==> src/rtl/accum_mod2nm1.sv <==
// Framed streaming accumulator modulo (2^width - 1) with end-around carry.
// Sums one operand per cycle and returns sum, count and saturation flag per frame.

package lau_pkg;
    typedef enum logic {FAST, SLOW} speed_e;
endpackage

module accum_mod2nm1 #(
    parameter int              width    = 8,
    parameter lau_pkg::speed_e speed    = lau_pkg::FAST,
    parameter int              cntWidth = 8,
    parameter bit              normZero = 1'b0
) (
    input  logic                CLK,
    input  logic                RST,
    input  logic                InValid,
    output logic                InReady,
    input  logic [width-1:0]    InData,
    input  logic                InLast,
    output logic                OutValid,
    input  logic                OutReady,
    output logic [width-1:0]    OutSum,
    output logic [cntWidth-1:0] OutCount,
    output logic                OutSat
);

    typedef enum logic [1:0] {IDLE, ACC, HOLD} state_e;

    localparam logic [cntWidth-1:0] CNT_ONE = cntWidth'(1);

    state_e              state, next_state;
    logic [width-1:0]    acc, acc_next;
    logic [cntWidth-1:0] cnt, cnt_next;
    logic                sat, sat_next;
    logic                in_xfer, out_xfer;

    // One's-complement add; FAST selects between a+b and a+b+1 on the carry,
    // SLOW feeds the carry back through a second increment.
    function automatic logic [width-1:0] add_mod(input logic [width-1:0] a,
                                                 input logic [width-1:0] b);
        logic [width:0] s0;
        logic [width:0] s1;
        s0 = {1'b0, a} + {1'b0, b};
        s1 = {1'b0, a} + {1'b0, b} + (width+1)'(1);
        if (speed == lau_pkg::FAST)
            return s0[width] ? s1[width-1:0] : s0[width-1:0];
        else
            return s0[width-1:0] + {{(width-1){1'b0}}, s0[width]};
    endfunction

    function automatic logic [cntWidth-1:0] sat_inc(input logic [cntWidth-1:0] c);
        return (c == '1) ? c : c + CNT_ONE;
    endfunction

    function automatic logic [width-1:0] norm_zero(input logic [width-1:0] a);
        return (normZero && (a == '1)) ? '0 : a;
    endfunction

    assign in_xfer  = InValid & InReady;
    assign out_xfer = OutValid & OutReady;

    always_comb begin
        next_state = state;
        acc_next   = acc;
        cnt_next   = cnt;
        sat_next   = sat;
        case (state)
            IDLE: begin
                if (in_xfer) begin
                    acc_next   = InData;
                    cnt_next   = CNT_ONE;
                    sat_next   = 1'b0;
                    next_state = InLast ? HOLD : ACC;
                end
            end
            ACC: begin
                if (in_xfer) begin
                    acc_next   = add_mod(acc, InData);
                    cnt_next   = sat_inc(cnt);
                    sat_next   = sat | (cnt == '1);
                    next_state = InLast ? HOLD : ACC;
                end
            end
            HOLD: begin
                if (out_xfer)
                    next_state = IDLE;
            end
            default: next_state = IDLE;
        endcase
    end

    // Result registers load only on entry to HOLD so they stay stable under backpressure.
    always_ff @(posedge CLK) begin
        if (RST) begin
            state    <= IDLE;
            acc      <= '0;
            cnt      <= '0;
            sat      <= 1'b0;
            OutSum   <= '0;
            OutCount <= '0;
            OutSat   <= 1'b0;
            OutValid <= 1'b0;
            InReady  <= 1'b0;
        end else begin
            state    <= next_state;
            acc      <= acc_next;
            cnt      <= cnt_next;
            sat      <= sat_next;
            InReady  <= (next_state != HOLD);
            OutValid <= (next_state == HOLD);
            if ((state != HOLD) && (next_state == HOLD)) begin
                OutSum   <= norm_zero(acc_next);
                OutCount <= cnt_next;
                OutSat   <= sat_next;
            end
        end
    end

endmodule

==> config.mk <==
export PLATFORM = asap7
export DESIGN_NAME = accum_mod2nm1
export DESIGN_NICKNAME = d
export VERILOG_FILES = /design/src/rtl/accum_mod2nm1.sv
export SDC_FILE = /design/constraint.sdc
export NUM_CORES = 1
export LEC_CHECK = 0
export BUFFER_PORTS_ARGS = -buffer_cell BUFx2_ASAP7_75t_R
export CORE_UTILIZATION = 55
export CORNER = TC
export DETAILED_ROUTE_END_ITERATION = 8
export GPL_ROUTABILITY_DRIVEN = 0
export HOLD_SLACK_MARGIN = 2.0
export PLACE_DENSITY = 0.77
export SETUP_SLACK_MARGIN = 20.0
export SLEW_MARGIN = 20
export SYNTH_ARGS = -nofsm -noshare
export SYNTH_HDL_FRONTEND = slang
export SYNTH_SLANG_ARGS = --single-unit
export TNS_END_PERCENT = 50
==> constraint.sdc <==
# times in ps, capacitances in fF
create_clock -name CLK -period 1105 [get_ports CLK]
set_clock_uncertainty 5 [all_clocks]
set_input_delay 0 -clock CLK [delete_from_list [all_inputs] [get_ports CLK]]
set_output_delay 0 -clock CLK [all_outputs]
set_load 10 [all_outputs]
Word level (Yosys, flattened, before mapping)
Cells that the tools add are included.
Widths: inputs -> output; s select.
{ "word_totals": {"in_bits": 13, "regBits": 38} }
{ "op_classes": {"reduce_logical": 3, "n_addsub": 3, "mux": 15, "n_bitwise": 3, "n_eq_ne": 6} }
{ "ops": {"columns": ["op", "n"], "rows": [
  ["$mux 8", 6],
  ["$pmux 8 s2", 2],
  ["$add 8x1->8 const B", 2],
  ["$add 8x8->9", 1],
  ["$eq 8x8->1 const B", 1],
  ["$mux 2", 3],
  ["$eq 2x2->1 const B", 2],
  ["$ne 2x2->1 const B", 2],
  ["$pmux 2 s2", 1],
  ["$and 1x1->1", 2],
  ["$eq 2x1->1 const B", 1],
  ["$logic_not 2->1", 1],
  ["$mux 1", 2],
  ["$pmux 1 s2", 1],
  ["$reduce_or 2->1", 1],
  ["$logic_and 1x1->1", 1],
  ["$or 1x1->1", 1]
]} }

Longest topological paths before layout
Gate-level depths: netlist (run 1).
{ "logic_depth": {"word_depth": 5, "mapped_depth": 11} }

Worst setup path after synthesis (run 1)
Ideal clock, no wire load.
{ "synth_path": {"path_type": "reg-to-reg", "startpoint": "register acc[0]", "endpoint": "register OutSum[0]", "path_stages_with_launch": 12, "setup_time_ps": 20.1, "setup_slack_ps": 724.6, "arrival_ps": 355.3, "path_cell_list": "DFFHQNx1 BUFx2 INVx1 AND2x2 FAx1 INVx1 MAJx2 MAJx2 AOI221x1 AO21x1 AND4x1 OA211x2"} }
{ "synth_via": {"elab_chain_len": 5, "elab_cells_between_ends": 6, "cone_classes": "2 x add/sub; 4 x mux"} }
{ "synth_rtl": {"columns": ["element", "line_no", "source"], "rows": [
  ["start, declared", "32", "logic [width-1:0] acc, acc_next;"],
  ["start signal, assigned", "106", "acc <= acc_next;"],
  ["$add 8x8->9", "44", "s1 = {1'b0, a} + {1'b0, b} + (width+1)'(1);"],
  ["$add 8x1->8", "44", null],
  ["$mux 8", "46", "return s0[width] ? s1[width-1:0] : s0[width-1:0];"],
  ["$mux 8", "77", "if (in_xfer) begin"],
  ["$pmux 8 s2 (*)", "67", "case (state)"],
  ["end signal, assigned", "112", "OutSum <= norm_zero(acc_next);"],
  ["end, declared", "22", "output logic [width-1:0] OutSum,"]
]} }
Every way passes the cells marked *; elsewhere a longest branch is shown, timed or not.
A chain may end at the register's enable or synchronous reset.

Worst setup path after layout (run 1)
{ "layout_path": {"startpoint": "register acc[0]", "endpoint": "register OutSum[5]"} }
{ "layout_via": {"elab_chain_len": 5} }
{ "layout_rtl": {"columns": ["element", "line_no"], "rows": [
  ["$add 8x8->9 (*)", "44"],
  ["$add 8x1->8", "44"],
  ["$mux 8 (*)", "46"],
  ["$mux 8 (*)", "77"],
  ["$pmux 8 s2 (*)", "67"]
]} }
Marked as above.

==> summary by stage, run 1 <==
Status
The run finished with clean final reports.

Pwr
For this design the static power due to leakage is approximately 38 nW. The share of total power dissipated in the clock network is 0.280. The net load switching power is approximately 35 uW.

The share of total power dissipated in sequential elements is 0.408. Across the VDD grid, the largest voltage drop is 840 uV. The total power density per cell area is around 2400 mW/mm^2. Of the total power, the share spent switching nets is 0.328.

The internal power summed over all cells is about 72 uW. The combinational cell fraction of total power is 0.312. Power comes to about 110 uW.

Finish
The fill cell instance count of the final layout is between 300 and 400. After the flow finishes, the layout carries non-filler instances totaling between 400 and 500. Relative to the synthesized area, the layout overhead comes to 12.0%.

Leaving out fill and tap cells, the most frequent cell in the layout is BUFx2. The utilization of the core after routing is 0.625. The share of layout cells above drive strength 1 is 0.436. The net count of the finished layout is 366. The number of diodes is 0. In the layout the commonest cells are BUFx2 (51), INVx1 (43), DFFHQNx1 (37), OA211x2 (22), NAND2x1 (21).

Worst setup path
The worst path required time is between 1000 and 1500 ps. The worst setup path is of the reg2reg kind. Together, buffers and inverters on the worst path number 2. STA classifies the critical path startpoint as a flop. The cell with the largest stage delay on the worst path is DFFHQNx1. The endpoint kind of the worst setup timing path is a flop.

Walking the worst path, the cells encountered are INVx1 -> AND2x2 -> FAx1 -> INVx1 -> MAJx2 -> MAJx2 -> AOI221x1 -> OR4x1 -> XNOR2x1 -> OA211x2. The largest fanout on the critical path is 8. The kind of cell with the highest combined delay along the critical path is simple AND/OR/NAND/NOR gates. On the worst path, the slowest cell contributes a delay of around 81 ps. The data arrival time of the critical path is ~460 ps.

Place
During placement, the flow inserted port buffers numbering 31. The wire-length estimate of the detail-placed layout is 574 um. At the placement stage, the worst setup path has a slack of between 600 and 700 ps. Including well taps, the total number of placed cells is around 390.

GRT
The pin count of the biggest net entering global routing is 24. For this run the aggregate overflow at the end of global routing stands at 0. The global-route usage over all layers is 0.0871.

The first global-routing pass estimated about 1.2 mm of wire. The number of global-route vias before repair came to 2,642.

STA
The transition at the pin with the smallest max-transition slack is between 100 and 150 ps. The final number of setup-violating endpoints is 0. The final number of hold-violating endpoints is 0. Headroom to the max-slew limit came out at 0.550.

The final-report max-slew violation count is 0. The final worst-path setup slack is 695 ps. The routed design could run at a clock period as short as slightly above 400 ps.

In the finished design, the share of the clock period the worst path needs comes to 0.371. The maximum clock frequency is 2440 MHz. The setup TNS after final layout is 0 ps.

Setup repair after global routing left no endpoint under its margin.

Clock tree
Clock tree synthesis inserted a total of 5 buffers. CTS built an H-tree with a depth of 2. The CTS clock-pin slew for the worst setup and hold paths is ~36 ps. Buffers added to address setup during post-CTS repair amount to 0. The number of buffers on the longest clock path is 2. The later-pin clock latency in the skew report is around 55 ps.

In this run the clock root is driven by a BUFx2. Counting every sink on the clock net gives 37. The CTS tree is built.

Hold path
The path class of the tightest hold or removal check is in2reg.

Synth
The netlist uses 48 different library cells. In this run the cell area of the synthesized design comes to between 30 and 40 sq um. The share of the Yosys chip area taken by registers is 0.274. In the synthesized netlist, the number of instances is between 300 and 400.

The number of warnings printed during yosys synthesis is 1. A synthesized cell averages around 0.13 sq um. For this run, asynchronously set or reset flops after synthesis account for 0. The most common flop cell mapped by yosys is DFFHQNx1. The register bit total from synthesis is 37. The net count after synthesis is 328.

Floorplanning
The floorplan die height is between 10 and 15 um. In this run the standard cell core region covers between 70 and 80 sq um. The initial utilization of the core area, before any placement, comes to 0.559. In this run the core area contains 31 standard-cell rows.

The overall die width is between 10 and 15 um. The total die area is 109 sq um. In this run the count of I/O pins placed on the die edge is 32.

Route
The routed design uses approximately 79 um of M4 wire. The detailed router's first-iteration violation count is between 80 and 90. The routed design uses about 360 um of M3 wire. The detailed router put a total of between 300 and 400 um of wire on M2. Using the TritonRoute via totals, the vias-per-cell ratio works out to between 6 and 7. After detailed routing, the average wire length per cell comes to between 1.5 and 2 um.

The total iterations of the first detailed-routing run is 3. The detail route stage leaves a number of antenna-violating nets equal to 0. Detailed routing inserted a total of a little under 3k vias. The final layout contains routed wiring with a total length of roughly 770 um. The number of design rule violations left after detail routing is 0.

Flow run
The number of maximum-capacitance constraint violations is 0.
per-layer routing:
layer  up-vias  global-route usage  part of all wire
M1        1166                   -                 -
M6           0                   0                 0
M5           0              0.0157             0.013
M2        1547               0.210              0.42
M3         159               0.170              0.46
M7           -                   0                 0
M4          17              0.0265              0.10
registers in the layout, indices dropped and copies added (netlist names):
register  count
InReady       1
OutCount      8
OutSat        1
OutSum        8
OutValid      1
acc           8
cnt           8
sat           1
state         1
cell type report:
cell class                      count  area (sq um)  share of cell area
Timing Repair Buffer               46          3.35              0.0761
Inverter                           46          2.07              0.0470
Sequential cell                    37          10.8               0.245
Clock buffer                        7         0.919              0.0208
Multi-Input combinational cell    216          25.1               0.569
Tap cell                           62          1.81              0.0410
Clock inverter                      1        0.0729             0.00165
path summary, 6_finish.rpt:
path | startpoint | end | slack, ps | depth (start not counted)
setup reg to reg | acc[0]$_SDFF_PP0_ | OutSum[5]$_SDFFE_PP0P_ | 695 | 10
hold / removal | RST | OutSum[2]$_SDFFE_PP0P_ | 8 | 5
setup / recovery | acc[0]$_SDFF_PP0_ | OutSum[5]$_SDFFE_PP0P_ | 695 | 10
hold reg to reg | sat$_SDFF_PP0_ | sat$_SDFF_PP0_ | 57 | 2
cell usage after synthesis, drive strengths merged, types with 3 or more instances:
master | instances | area, sq um
AO221 | 4 | 0.627
OA211 | 22 | 2.57
XNOR2 | 11 | 1.79
DFFHQN | 37 | 10.8
INV | 46 | 2.07
AO31 | 3 | 0.700
AOI21 | 7 | 0.816
NOR2 | 17 | 1.49
AND2 | 16 | 1.40
OR3 | 20 | 1.75
AO211 | 4 | 0.933
OR2 | 3 | 0.262
NAND2 | 21 | 1.84
XOR2 | 8 | 1.30
AND3 | 6 | 0.525
AOI221 | 3 | 0.612
AND4 | 3 | 0.306
MAJ | 5 | 0.656
AND5 | 3 | 0.700
OR4 | 5 | 0.510
OA21 | 15 | 1.53
OAI21 | 3 | 0.350
AO21 | 21 | 1.87
BUF | 15 | 1.44
power groups by stage:
stage          combinational, mW  clock, mW  sequential (mW)
2_1_floorplan             0.0291          0           0.0448
5_1_grt                   0.0346     0.0313           0.0438
6_report                  0.0333     0.0300           0.0437
3_5_place_dp              0.0322          0           0.0455
3_3_place_gp              0.0321          0           0.0455
4_1_cts                   0.0332     0.0301           0.0437
worst register-to-register path: cells and delay by family, from the launching register on:
| family | cells | stage delay [ps] |
|---|---|---|
| AND/OR/NAND/NOR | 2 | 85 |
| AO/OA/AOI/OAI | 2 | 85 |
| adder cells (fa/ha/maj) | 3 | 82 |
| flip-flops | 1 | 81 |
| buffers and inverters | 2 | 46 |
| XOR/XNOR | 1 | 26 |
stage by stage:
stage          cell area [sq um]  hold slack [ps]
6_report                    44.1             8.02
5_1_grt                     44.1             7.08
4_1_cts                     44.1             5.20
3_5_place_dp                42.0             27.0
3_3_place_gp                42.0             26.3
2_1_floorplan               39.4             10.4
kinds of logic after synthesis:
group,count (synthesis),synth area share
AOI/OAI and AO/OA,93,0.300
adders and majority gates,6,0.0218
buffers and inverters,61,0.0892
DFF,37,0.274
xor gates and xnor gates,19,0.0785
and+or+nand+nor,98,0.237
timing repair:
item,4_1_cts,5_1_grt
hold endpoints to repair,22,0
resized for setup,0,0
hold buffers,15,0
Power figures use the tool's default switching activity.
==> run 2: changes to the inputs <==
- clock period: 1105 -> 415 ps (I/O delays scaled with it)
==> run 2 against run 1 <==
  * Clock power is 85% higher
  * Die area stayed put
  * Critical path depth stayed put
  * Fmax is 11% higher
  * Critical endpoint is now acc[5]$_SDFF_PP0_
  * Total power is 150% higher
  * Sequential power grew to 2.7 times the previous value
  * Core utilization is 0.083 points lower
  * First-iteration DRC count is 33% lower
  * Highest routed layer unchanged
  * Count of clock-buffer cells in the layout stayed put
  * Hold slack worse by 4.9 ps
==> summary by stage, run 2 (same netlist as run 1, synthesis figures left out) <==
Pwr
The peak ir drop on the vdd network was 1730 uV (+110%). The reported leakage power is 38.0 nW (+0.28%). The total power density per cell area is 5960 mW/mm^2 (+150%). The total power after layout is 262 uW (+150%).

Hold path
The path category of the worst min-delay check is in2reg. The number of cells on the worst hold path came to 4 (-1). The origin of the worst min-delay path is InData[2]. The worst hold path terminates at acc[2]$_SDFF_PP0_.

Route
The wire length on M2 is 319 um (-0.62%). The wire length per cell is 1.85 um (+0.30%). The M4 wirelength from detailed routing is 79 um (unchanged). The final routed wirelength across all metal layers is 773 um (+0.78%). The total iterations of the first detailed-routing run is 4 (+1). The mean number of vias per cell came to 7.19 (+3.3%). The detailed router's first-iteration violation count is 57 (-33%). The total M3 wirelength after detailed routing is 363 um (+2.3%). The antenna violation net count after detailed routing is 0 (unchanged).

The via count is 3,000 (+3.8%). The number of design rule violations left after detail routing is 0 (unchanged).

Floorplanning
The initial cell density of the core is 0.559 (unchanged). The total die area was 109 sq um (unchanged). The total number of placement rows came to 31 (unchanged). The number of primary I/O pins was 32 (unchanged). The area of the placeable core is 70.5 sq um (unchanged). The floorplan die height is 10.5 um (unchanged). The overall die width is 10.5 um (unchanged).

Status
The run finished with clean final reports.

Worst setup path
The largest fanout on the critical path is 6 (-2). The path depth of the worst reg2reg path is 10 (unchanged). In this run the critical register-to-register path is captured at acc[5]$_SDFF_PP0_.

The worst path required time is 461 ps (-693 ps). The category of the worst setup path launch point is a flop. STA classifies the critical path endpoint as a flop. The critical path start-end classification is reg2reg. In this run the critical register-to-register path is launched from acc[1]$_SDFF_PP0_.

The slack of the worst reg-to-reg path was 45 ps (-651 ps). The data arrival time of the critical path was 417 ps (-42 ps).

Place
The half-perimeter wire length of the detailed placement result came to 577 um (+0.44%). The quantity of I/O buffers inserted on ports is 31 (unchanged).

STA
Setup repair after global routing left no endpoint under its margin. The setup TNS after final layout is 0 ps (unchanged). The final number of hold-violating endpoints is 0 (unchanged). The part of the cycle the worst path needs is 0.892 (+0.521). The transition at the pin with the smallest max-transition slack is 144 ps (+0.334 ps). The normalized max-slew margin is 0.549 (-0.00104). The clock period minus worst slack was 370 ps (-39.4 ps). The final number of setup-violating endpoints is 0 (unchanged). The final-report max-slew violation count is 0 (unchanged). The maximum clock frequency was 2700 MHz (+11%).

The smallest hold slack came to 3.12 ps (-4.91 ps).

Finish
The area added between synthesis and finish is 11.8%. The net count of the finished layout is 368 (+0.55%). The most frequent standard cell in the layout excluding fill and tap cells is BUFx2. Leaving out fill and tap cells, the most frequent cells in the layout are BUFx2 (51), INVx1 (43), DFFHQNx1 (37), OA211x2 (22), NAND2x1 (21).

The share of layout cells above drive strength 1 was 0.439 (+0.00318). The number of diodes came to 0 (unchanged).

Clock tree
The number of clock sinks is 37 (unchanged). The cell sitting at the root of the clock tree is a BUFx2. The later-pin clock latency in the skew report is 54 ps (about the same). The number of H-tree branching levels is 2 (unchanged). The number of buffers on the longest clock path is 2 (unchanged). TritonCTS built the clock tree. The TritonCTS buffer count is 5 (unchanged). The CTS clock-pin slew for the worst setup and hold paths came to 34 ps (-2 ps). The post-CTS resize count is 0 (unchanged).

GRT
The pin count of the biggest net entering global routing came to 24 (unchanged). The number of global-route vias before repair is 2,671 (+1.1%). The wire length of the first global-routing pass was 1.24 mm (+1.1%). The global-route usage over all layers was 0.0864 (-0.000625).

The sum of overflow across all layers after global routing is 0 (unchanged).

Flow run
The number of maximum-capacitance constraint violations is 0 (unchanged).
## run 2: what timing repair did
| item | CTS | global route |
|---|---|---|
| hold buffers | 14 | 0 |
| setup endpoints to repair | 1 | 0 |
| hold endpoints to repair | 22 | 0 |
| setup buffers | 2 | 0 |
## run 2: routing by layer
metal / vias to the layer above / track usage / share of wire
M2: 1627 / 0.217 / 0.41
M3: 184 / 0.165 / 0.47
M6: 0 / 0 / 0
M1: 1170 / - / -
M7: - / 0 / 0
M4: 19 / 0.0206 / 0.10
M5: 0 / 0.0157 / 0.014
## run 2: layout make-up
class | count | area [sq um]
Fill cell | 383 | 26.5
Multi-Input combinational cell | 216 | 25.1
Sequential cell | 37 | 10.8
Timing Repair Buffer | 48 | 3.66
Inverter | 46 | 2.07
Tap cell | 62 | 1.81
Clock buffer | 7 | 0.554
Clock inverter | 1 | 0.0729
## run 2: where the power goes
group          leakage, nW  internal (mW)  total, mW  switching, mW
clock network        0.622         0.0200     0.0556         0.0357
logic                 29.2         0.0397     0.0907         0.0510
registers             8.21          0.111      0.116        0.00459
## run 2: worst max-delay path by stage
stage	end	cells after the start	start
finish	acc[5]$_SDFF_PP0_	10	acc[1]$_SDFF_PP0_
CTS	acc[7]$_SDFF_PP0_	9	acc[1]$_SDFF_PP0_
global route	OutSum[1]$_SDFFE_PP0P_	11	acc[1]$_SDFF_PP0_
floorplan	OutSum[0]$_SDFFE_PP0P_	11	acc[0]$_SDFF_PP0_
detailed placement	acc[5]$_SDFF_PP0_	9	acc[1]$_SDFF_PP0_
global placement	acc[5]$_SDFF_PP0_	9	acc[1]$_SDFF_PP0_
## run 2: worst max-delay path: stages (launching register included)
cell and delay [ps]:
DFFHQNx1 73, INVx1 35, FAx1 39, INVx1 16, MAJx2 25, MAJx2 30, AOI221x1 21, BUFx6f 27
OR4x1 39, XNOR2x1 25, OA211x2 32
## run 2: stage by stage
stage | instances | cell area, sq um | utilization | worst slack [ps]
after floorplan | 314 | 39.4 | - | 34.6
after global placement | 393 | 42.1 | 0.597 | 33.9
after detailed placement | 393 | 42.1 | 0.597 | 24.5
after CTS | 417 | 44.0 | 0.624 | 46.2
after global routing | 417 | 44.0 | 0.624 | 30.6
final | 417 | 44.0 | 0.624 | 44.7
==> run 3: changes to the inputs <==
==> constraint.sdc (replaced) <==
# times in ps, capacitances in fF
create_clock -name CLK -period 415 [get_ports CLK]
set_clock_uncertainty 5 [all_clocks]
set_input_delay 83 -clock CLK [delete_from_list [all_inputs] [get_ports CLK]]
set_output_delay 83 -clock CLK [all_outputs]
set_load 10 [all_outputs]
==> run 3 against run 2 <==
  * Total power fell by 0.81%
  * Worst setup slack improved by 0.79 ps
  * Cell area fell by 1.8%
  * Wire length fell by 1.7%
  * Sequential share of layout area rose by 0.45 points
  * Non-clock buffer count fell by 10
  * Cell count fell by 2.4%
  * Critical path type unchanged
  * Critical endpoint is now OutSum[2]$_SDFFE_PP0P_
==> summary by stage, run 3 (same netlist as run 1, synthesis figures left out) <==
Status
The run finished with clean final reports.

GRT
The sum of overflow across all layers after global routing is 0 (unchanged). The pin count of the biggest net entering global routing came to 17 (-29%). The wire length of the first global-routing pass came to 1.24 mm (-0.16%). The global-route usage over all layers is 0.0874 (+0.000988). The number of global-route vias before repair is 2,652 (-0.71%).

Floorplanning
The overall die width is 10.5 um (unchanged). The area of the placeable core came to 70.5 sq um (unchanged). The total number of placement rows is 31 (unchanged). The total die area is 109 sq um (unchanged). The initial cell density of the core came to 0.559 (unchanged).

The floorplan die height is 10.5 um (unchanged). The number of primary I/O pins is 32 (unchanged).

Clock tree
The TritonCTS buffer count is 5 (unchanged). The post-CTS resize count is 0 (unchanged). TritonCTS built the clock tree. The post-CTS setup-driven buffer insertion count came to 0 (-2). The CTS clock-pin slew for the worst setup and hold paths is 35 ps (about the same). The root buffer cell is BUFx2. The number of H-tree branching levels is 2 (unchanged). The later-pin clock latency in the skew report came to 54 ps (about the same). The number of clock sinks was 37 (unchanged).

The count of hold-fix buffers inserted at cts was 0 (-14). The number of buffers on the longest clock path is 2 (unchanged).

Finish
The area growth from synthesis to layout is 9.81%. The most frequent standard cell in the layout excluding fill and tap cells is INVx1. In the layout the commonest cells are INVx1 (43), DFFHQNx1 (37), BUFx2 (37), OA211x2 (22), NAND2x1 (21). The share of layout cells above drive strength 1 is 0.423 (-0.0162). The net count of the finished layout was 358 (-2.7%).

The number of diodes is 0 (unchanged).

Pwr
The total power after layout came to 260 uW (-0.81%). The total power density per cell area was 6020 mW/mm^2 (+0.99%). The reported leakage power is 37.2 nW (-2.2%). The peak ir drop on the vdd network is 1890 uV (+9.6%).

Route
The final routed wirelength across all metal layers was 760 um (-1.7%). The total M3 wirelength after detailed routing came to 347 um (-4.4%). The via count came to 2,930 (-2.3%). The M4 wirelength from detailed routing is 83 um (+5.1%).

The wire length per cell is 1.87 um (+0.73%). The detailed router's first-iteration violation count is 70 (+23%). The wire length on M2 is 317 um (-0.63%). The antenna violation net count after detailed routing is 0 (unchanged). The number of design rule violations left after detail routing is 0 (unchanged). The mean number of vias per cell is 7.20 (about the same). The total iterations of the first detailed-routing run is 3 (-1).

STA
The transition at the pin with the smallest max-transition slack came to 91.6 ps (-52.6 ps). The final number of hold-violating endpoints is 0 (unchanged). The part of the cycle the worst path needs is 0.890 (-0.00191). The normalized max-slew margin is 0.714 (+0.164). The clock period minus worst slack is 370 ps (-0.791 ps).

Setup repair after global routing left no endpoint under its margin. The setup TNS after final layout is 0 ps (unchanged). The maximum clock frequency was 2710 MHz (+0.21%). The final-report max-slew violation count came to 0 (unchanged).

The final number of setup-violating endpoints came to 0 (unchanged).

Worst setup path
The critical path start-end classification is reg2reg. The data arrival time of the critical path is 403 ps (-14 ps). The worst path required time was 448 ps (-13 ps). STA classifies the critical path startpoint as a flop. The endpoint kind of the worst setup timing path is a flop. The slack of the worst reg-to-reg path was 45 ps (about the same). The largest fanout on the critical path is 5 (-1).

Place
The half-perimeter wire length of the detailed placement result is 594 um (+2.9%). The quantity of I/O buffers inserted on ports is 31 (unchanged).

Hold path
The min-delay analysis places its worst path in the category in2reg.

Flow run
The number of maximum-capacitance constraint violations is 0 (unchanged).
[run 3: cell types whose count changed in the layout (fill, tap and decap cells not counted), sizes merged]
| cell | delta |
|---|---|
| BUF | -10 |
[run 3: path summary, 6_finish.rpt]
check / to / start / cells past startpoint
worst max-delay path: OutSum[2]$_SDFFE_PP0P_ / acc[0]$_SDFF_PP0_ / 11
worst min-delay path: OutValid$_SDFF_PP0_ / OutReady / 3
worst max register to register: OutSum[2]$_SDFFE_PP0P_ / acc[0]$_SDFF_PP0_ / 11
worst min register to register: OutSum[2]$_SDFFE_PP0P_ / OutSum[2]$_SDFFE_PP0P_ / 1
[run 3: per-stage QoR]
step	instances	area, sq um	hold WS (ps)	setup WS [ps]	utilization
after floorplan	314	39.4	53.5	34.6	-
after global placement	399	42.6	57.9	22.2	0.604
after detailed placement	399	42.6	58.3	16.9	0.604
after CTS	407	43.2	46.6	48.1	0.613
after global routing	407	43.2	45.5	32.0	0.613
final	407	43.2	47.2	45.5	0.613
[run 3: where the power goes]
part	internal [mW]	total, mW	switching [mW]
combinational	0.0381	0.0884	0.0503
clock	0.0200	0.0559	0.0359
sequential	0.111	0.116	0.00452
total	0.170	0.260	0.0908
[run 3: worst max-delay path, stage by stage (launching register included)]
cell      delay [ps]
DFFHQNx1          59
INVx1             22
AND2x2            25
FAx1              27
INVx1             16
MAJx2             25
MAJx2             30
AOI221x1          35
BUFx3             36
OR3x1             32
AO31x2            22
AOI221x1          16
[run 3: cell type report]
class	count	area [sq um]
clock buffer	7	0.554
clock inverter	1	0.0729
timing repair buffer	38	2.87
sequential	37	10.8
inverter	46	2.07
tap	62	1.81
multi-input combinational	216	25.1
fill	422	27.3
[run 3: per-layer routing]
| layer | part of all wire | track usage | up-vias |
|---|---|---|---|
| M4 | 0.11 | 0.0253 | 19 |
| M2 | 0.42 | 0.215 | 1572 |
| M5 | 0.014 | 0.0191 | 0 |
| M1 | - | - | 1151 |
| M6 | 0 | 0 | 0 |
| M7 | 0 | 0 | - |
| M3 | 0.46 | 0.165 | 188 |
